**src/rtl/ir_packet_pkg.sv**
```systemverilog
// Shared IR packet definitions: carrier timing per colour, burst lengths,
// decoder state encoding and the burst-class match helper.
package ir_packet_pkg;

   localparam int CH_YELLOW = 1250;
   localparam int CH_RED    = 1389;
   localparam int CH_GREEN  = 1333;
   localparam int CH_BLUE   = 1389;

   localparam int START_LEN    = 192;
   localparam int SELECT_LEN   = 24;
   localparam int ASSERT_LEN   = 48;
   localparam int DEASSERT_LEN = 24;
   localparam int BURST_TOL    = 4;
   localparam int GAP_LEN      = 96;

   localparam int SIL_W = 24;

   typedef enum logic [1:0] {
      ST_IDLE   = 2'd0,
      ST_SELECT = 2'd1,
      ST_DATA   = 2'd2,
      ST_TAIL   = 2'd3
   } ir_state_t;

   function automatic logic burst_match(input logic [7:0] count, input int nominal,
                                        input int tol);
      int diff;
      diff = int'(count) - nominal;
      return (diff <= tol) && (diff >= -tol);
   endfunction

endpackage

```
**src/rtl/ir_burst_meter.sv**
```systemverilog
// Front end of the IR receiver: synchronises the line, counts carrier rising
// edges within a burst, flags the end of a burst and measures silence.
module ir_burst_meter
   import ir_packet_pkg::*;
#(
   parameter int CARRIER_HALF = CH_RED
) (
   input  logic             i_clk,
   input  logic             i_rst_n,
   input  logic             i_ir,
   output logic             o_burst_done,
   output logic [7:0]       o_burst_count,
   output logic [SIL_W-1:0] o_silence_periods
);

   localparam int END_CLKS = 3 * (CARRIER_HALF + 1);
   localparam int PER_CLKS = 2 * (CARRIER_HALF + 1);
   localparam int END_W    = $clog2(END_CLKS);
   localparam int PER_W    = $clog2(PER_CLKS);

   logic             r_sync1, r_sync2, r_sync_d;
   logic             r_in_burst, r_done;
   logic [END_W-1:0] r_end_cnt;
   logic [PER_W-1:0] r_per_cnt;
   logic [7:0]       r_count;
   logic [SIL_W-1:0] r_sil;
   logic             w_rise;

   assign w_rise            = r_sync2 & ~r_sync_d;
   assign o_burst_done      = r_done;
   assign o_burst_count     = r_count;
   assign o_silence_periods = r_sil;

   // two-flop synchroniser plus a delayed copy for edge detection
   always_ff @(posedge i_clk) begin
      if (!i_rst_n) begin
         r_sync1  <= 1'b0;
         r_sync2  <= 1'b0;
         r_sync_d <= 1'b0;
      end else begin
         r_sync1  <= i_ir;
         r_sync2  <= r_sync1;
         r_sync_d <= r_sync2;
      end
   end

   // saturating edge counter; burst ends after three half-periods without an edge
   always_ff @(posedge i_clk) begin
      if (!i_rst_n) begin
         r_in_burst <= 1'b0;
         r_done     <= 1'b0;
         r_end_cnt  <= '0;
         r_count    <= '0;
      end else begin
         r_done <= 1'b0;
         if (w_rise) begin
            r_in_burst <= 1'b1;
            r_end_cnt  <= END_W'(END_CLKS - 1);
            if (!r_in_burst)
               r_count <= 8'd1;
            else if (r_count != 8'hFF)
               r_count <= r_count + 8'd1;
         end else if (r_in_burst) begin
            if (r_end_cnt == '0) begin
               r_in_burst <= 1'b0;
               r_done     <= 1'b1;
            end else begin
               r_end_cnt <= r_end_cnt - 1'b1;
            end
         end
      end
   end

   // whole carrier periods since the last rising edge, saturating
   always_ff @(posedge i_clk) begin
      if (!i_rst_n) begin
         r_per_cnt <= '0;
         r_sil     <= '0;
      end else if (w_rise) begin
         r_per_cnt <= PER_W'(PER_CLKS - 1);
         r_sil     <= '0;
      end else if (r_per_cnt == '0) begin
         r_per_cnt <= PER_W'(PER_CLKS - 1);
         if (r_sil != {SIL_W{1'b1}})
            r_sil <= r_sil + 1'b1;
      end else begin
         r_per_cnt <= r_per_cnt - 1'b1;
      end
   end

endmodule

```
**src/rtl/ir_receiver_decoder.sv**
```systemverilog
// IR packet decoder: start, car-select and four data bursts, then a closing
// silence commits the 4-bit command.
//
//   state     | meaning
//   ST_IDLE   | waiting for a start-class burst
//   ST_SELECT | start seen, expecting the car-select burst
//   ST_DATA   | collecting data bits, LSB first
//   ST_TAIL   | four bits held, waiting for the closing silence
module ir_receiver_decoder
   import ir_packet_pkg::*;
#(
   parameter int CARRIER_HALF   = CH_RED,
   parameter int START_BURST    = START_LEN,
   parameter int SELECT_BURST   = SELECT_LEN,
   parameter int ASSERT_BURST   = ASSERT_LEN,
   parameter int DEASSERT_BURST = DEASSERT_LEN,
   parameter int TOL            = BURST_TOL,
   parameter int GAP_MAX        = GAP_LEN
) (
   input  logic       CLK,
   input  logic       RESET,
   input  logic       IR_IN,
   output logic [3:0] COMMAND,
   output logic       PACKET_VALID,
   output logic       PACKET_ERROR,
   output logic       BUSY
);

   logic             w_done;
   logic [7:0]       w_count;
   logic [SIL_W-1:0] w_sil;
   logic             w_is_start, w_is_select, w_is_assert, w_is_deassert, w_silent;

   ir_state_t  r_state, w_state_nxt;
   logic [3:0] r_shift, w_shift_nxt;
   logic [1:0] r_idx, w_idx_nxt;
   logic [3:0] r_cmd, w_cmd_nxt;
   logic       r_valid, w_valid_nxt;
   logic       r_error, w_error_nxt;

   ir_burst_meter #(.CARRIER_HALF(CARRIER_HALF)) u_meter (
      .i_clk             (CLK),
      .i_rst_n           (RESET),
      .i_ir              (IR_IN),
      .o_burst_done      (w_done),
      .o_burst_count     (w_count),
      .o_silence_periods (w_sil)
   );

   // select and de-assert share a nominal length, so classes are judged in state context
   assign w_is_start    = burst_match(w_count, START_BURST, TOL);
   assign w_is_select   = burst_match(w_count, SELECT_BURST, TOL);
   assign w_is_assert   = burst_match(w_count, ASSERT_BURST, TOL);
   assign w_is_deassert = burst_match(w_count, DEASSERT_BURST, TOL);
   assign w_silent      = (w_sil >= SIL_W'(GAP_MAX));

   assign COMMAND      = r_cmd;
   assign PACKET_VALID = r_valid;
   assign PACKET_ERROR = r_error;
   assign BUSY         = (r_state != ST_IDLE);

   // state, shift register, committed command and output pulses
   always_ff @(posedge CLK) begin
      if (!RESET) begin
         r_state <= ST_IDLE;
         r_shift <= '0;
         r_idx   <= '0;
         r_cmd   <= '0;
         r_valid <= 1'b0;
         r_error <= 1'b0;
      end else begin
         r_state <= w_state_nxt;
         r_shift <= w_shift_nxt;
         r_idx   <= w_idx_nxt;
         r_cmd   <= w_cmd_nxt;
         r_valid <= w_valid_nxt;
         r_error <= w_error_nxt;
      end
   end

   // next-state decode; an abort by a start burst resynchronises into SELECT
   always_comb begin
      w_state_nxt = r_state;
      w_shift_nxt = r_shift;
      w_idx_nxt   = r_idx;
      w_cmd_nxt   = r_cmd;
      w_valid_nxt = 1'b0;
      w_error_nxt = 1'b0;
      case (r_state)
         ST_IDLE: begin
            if (w_done && w_is_start)
               w_state_nxt = ST_SELECT;
         end
         ST_SELECT: begin
            if (w_done) begin
               if (w_is_select) begin
                  w_state_nxt = ST_DATA;
                  w_idx_nxt   = 2'd0;
               end else begin
                  w_error_nxt = 1'b1;
                  w_state_nxt = w_is_start ? ST_SELECT : ST_IDLE;
               end
            end else if (w_silent) begin
               w_error_nxt = 1'b1;
               w_state_nxt = ST_IDLE;
            end
         end
         ST_DATA: begin
            if (w_done) begin
               if (w_is_assert || w_is_deassert) begin
                  w_shift_nxt[r_idx] = w_is_assert;
                  if (r_idx == 2'd3)
                     w_state_nxt = ST_TAIL;
                  else
                     w_idx_nxt = r_idx + 2'd1;
               end else begin
                  w_error_nxt = 1'b1;
                  w_state_nxt = w_is_start ? ST_SELECT : ST_IDLE;
               end
            end else if (w_silent) begin
               w_error_nxt = 1'b1;
               w_state_nxt = ST_IDLE;
            end
         end
         ST_TAIL: begin
            if (w_done) begin
               w_error_nxt = 1'b1;
               w_state_nxt = w_is_start ? ST_SELECT : ST_IDLE;
            end else if (w_silent) begin
               w_cmd_nxt   = r_shift;
               w_valid_nxt = 1'b1;
               w_state_nxt = ST_IDLE;
            end
         end
         default: w_state_nxt = ST_IDLE;
      endcase
   end

endmodule

```
**config.mk**
```make
export PLATFORM = asap7
export DESIGN_NAME = ir_receiver_decoder
export DESIGN_NICKNAME = d
export VERILOG_FILES = /design/src/rtl/ir_packet_pkg.sv /design/src/rtl/ir_burst_meter.sv /design/src/rtl/ir_receiver_decoder.sv
export SDC_FILE = /design/constraint.sdc
export NUM_CORES = 1
export LEC_CHECK = 0
export ABC_AREA = 1
export BUFFER_PORTS_ARGS = -buffer_cell BUFx2_ASAP7_75t_R
export CAP_MARGIN = 15
export CORE_MARGIN = 2
export CORE_UTILIZATION = 35
export CORNER = BC
export DETAILED_ROUTE_END_ITERATION = 10
export PLACE_DENSITY = 0.53
export SLEW_MARGIN = 25
export SYNTH_ARGS = -nofsm -noshare
export SYNTH_HDL_FRONTEND = slang
export SYNTH_HIERARCHICAL = 1
export SYNTH_MINIMUM_KEEP_SIZE = 0
export SYNTH_SLANG_ARGS = --single-unit
```
**constraint.sdc**
```tcl
# times in ps, capacitances in fF
create_clock -name CLK -period 290 [get_ports CLK]
set_input_delay 14.5 -clock CLK [delete_from_list [all_inputs] [get_ports CLK]]
set_output_delay 14.5 -clock CLK [all_outputs]
set_load 2 [all_outputs]
```
==> results.txt <==
Status: finished, final reports clean
Largest net degree at the start of global routing: 21
Wirelength per Cell: 1.55 um
Post-route ant nets: 0
Vias in the first global route: 4117
First-pass DRT Iterations: 3
CTS Buffer Depth: 2
Skew-Pair Late Insertion Delay: 48 ps
I/O pins: 10
Initial DRC Count: 62
Worst min-delay path category: input port to flop
Peak supply drop: 3.13 mV
Layout Nets: 589
Nature of the critical path startpoint: flop
Width of the die: 18.0 um
Fin crit period: 258 ps
TritonCTS buffer count: 9
Post-Syn Area: 68.2 sq um
Fmax: 3870 MHz
Finished Core Util: 0.386
Diodes inserted: 0
Initial Utilization: 0.357
Detailed Route WL: 1.07 mm
Vias: 4217
Final TNS setup: 0 ps
Post-CTS Resized: 0
Hold Slack: 11.0 ps
Worst Tran Pin Value: 131 ps
Port bufs: 9
Cells after synthesis: 564
Worst setup EP type: flop
Post-route DRC: 0
Clock Root Buffer: BUFx4
Slew HR: 0.592
Placeable Area: 191 sq um
Clock Power Share: 0.311
Slew Viols, Final: 0
Syn Nets: 567
Worst path required time: 332 ps
Global placement routability congestion: 0.550
Post-detail-place hpwl: 821 um
Postcts setup bufs: 0
Worst-path clk slew: 20 ps
Ys Warns: 33
Power, Total: 926 uW
Share of layout cells above drive strength 1: 0.218
CTS HTree Levels: 3
Cell internal pwr: 646 uW
Pwr/cell area: 12500 nW/um^2
Die ar.: 322 sq um
Crit Path Max Fanout: 19
Final Hold Viols: 0
Clk_skew: 3.37 ps
# fillers: 968
Sw Ratio: 0.303
GRT Util Overall: 0.0428
Combinational power share: 0.205
Die Ht: 18.0 um
MaxCap Viol Count: 0
Avg Cell Area, Syn: 0.121 sq um
Placed cell count: 673
P_sw: 280 uW
Fin cells: 693
Worst EP arrival: 300 ps
CP Class: flop to flop
CTS sink count: 76
Overflow after GRT: 0
Reg power frac: 0.484
Site Rows: 51
Fin crit share: 0.891
Setup violators final: 0
First-pass GRT wire length: 1.84 mm
CTS tree: built
Area grow syn2layout: 8.28%
RSZ-0062 raised after global routing: no
Leak: 0.0446 uW
DR vias/cell: 6.09
[layout by cell type, fill, tap and decap left out, types with 8 or more instances in the layout]
cell,n
AND2x2,27
AND3x1,20
AO21x1,26
AOI21x1,58
BUFx2,14
BUFx3,8
BUFx4,9
DFFHQNx1,76
INVx1,75
NAND2x1,79
NAND3x1,9
NOR2x1,78
NOR2x2,9
NOR3x1,9
OA21x2,19
OAI21x1,24
XOR2x2,17
[power by group through the flow]
stage / logic [uW] / registers (uW) / clock network (uW)
finish: 190 / 448 / 288
global route: 199 / 450 / 305
detailed placement: 189 / 464 / 0
CTS: 191 / 449 / 294
global placement: 188 / 463 / 0
floorplan: 176 / 461 / 0
[stage by stage]
stage          worst slack (ps)  area (sq um)
2_1_floorplan              62.0          68.2
3_3_place_gp               34.5          71.7
3_5_place_dp               28.1          71.7
4_1_cts                    32.4          73.8
5_1_grt                    21.1          73.8
6_report                   31.6          73.8
[worst max-delay path: stages, from the launching register on]
cell and delay, ps:
DFFHQNx1 54, NOR2x2 21, NAND2x2 22, NOR2x2 23
NAND2x2 19, NOR2x2 17, NOR2x2 28, INVx4 30
OAI21x1 13, AND2x2 16
[area by class of cell]
cell class	instances	area [sq um]	area share
clock buffers	12	1.46	0.0198
multi-input cells	395	41.2	0.558
well taps	102	2.97	0.0403
clock inverters	4	0.365	0.00494
inverters	81	3.69	0.0500
repair buffers	23	1.94	0.0263
flip-flops and latches	76	22.2	0.300
[flip-flops by register name, indices dropped and copies added (netlist names)]
name                       cells
u_meter/r_sync2                1
PACKET_ERROR                   1
u_meter/r_in_burst             1
u_meter/o_burst_count          8
u_meter/r_sync_d               1
u_meter/o_burst_done           1
u_meter/r_sync1                1
r_idx                          2
r_shift                        4
u_meter/r_end_cnt             13
r_state                        2
COMMAND                        4
PACKET_VALID                   1
u_meter/o_silence_periods     24
u_meter/r_per_cnt             12
[path summary, 6_finish.rpt]
check        slack (ps)                          from  depth (start not counted)                            to
max                  32  u_meter/o_silence_periods[0]                          9  u_meter/o_silence_periods[4]
min                  11                         IR_IN                          5               u_meter/r_sync1
max reg2reg          32  u_meter/o_silence_periods[0]                          9  u_meter/o_silence_periods[4]
min reg2reg          33               u_meter/r_sync1                          1               u_meter/r_sync2
[metal layers]
layer	vias up	global-route usage	wire (um)
M1	1826	-	-
M2	2282	0.100	496
M3	96	0.0827	515
M4	13	0.00993	40
M5	0	0.0148	20
M6	0	0	0
M7	-	0	0
[what timing repair did]
item                                   4_1_cts  5_1_grt
setup endpoints to repair                    0        0
hold buffers                                 4        0
endpoints found under the hold margin        5        0
Power figures use the tool's default switching activity.
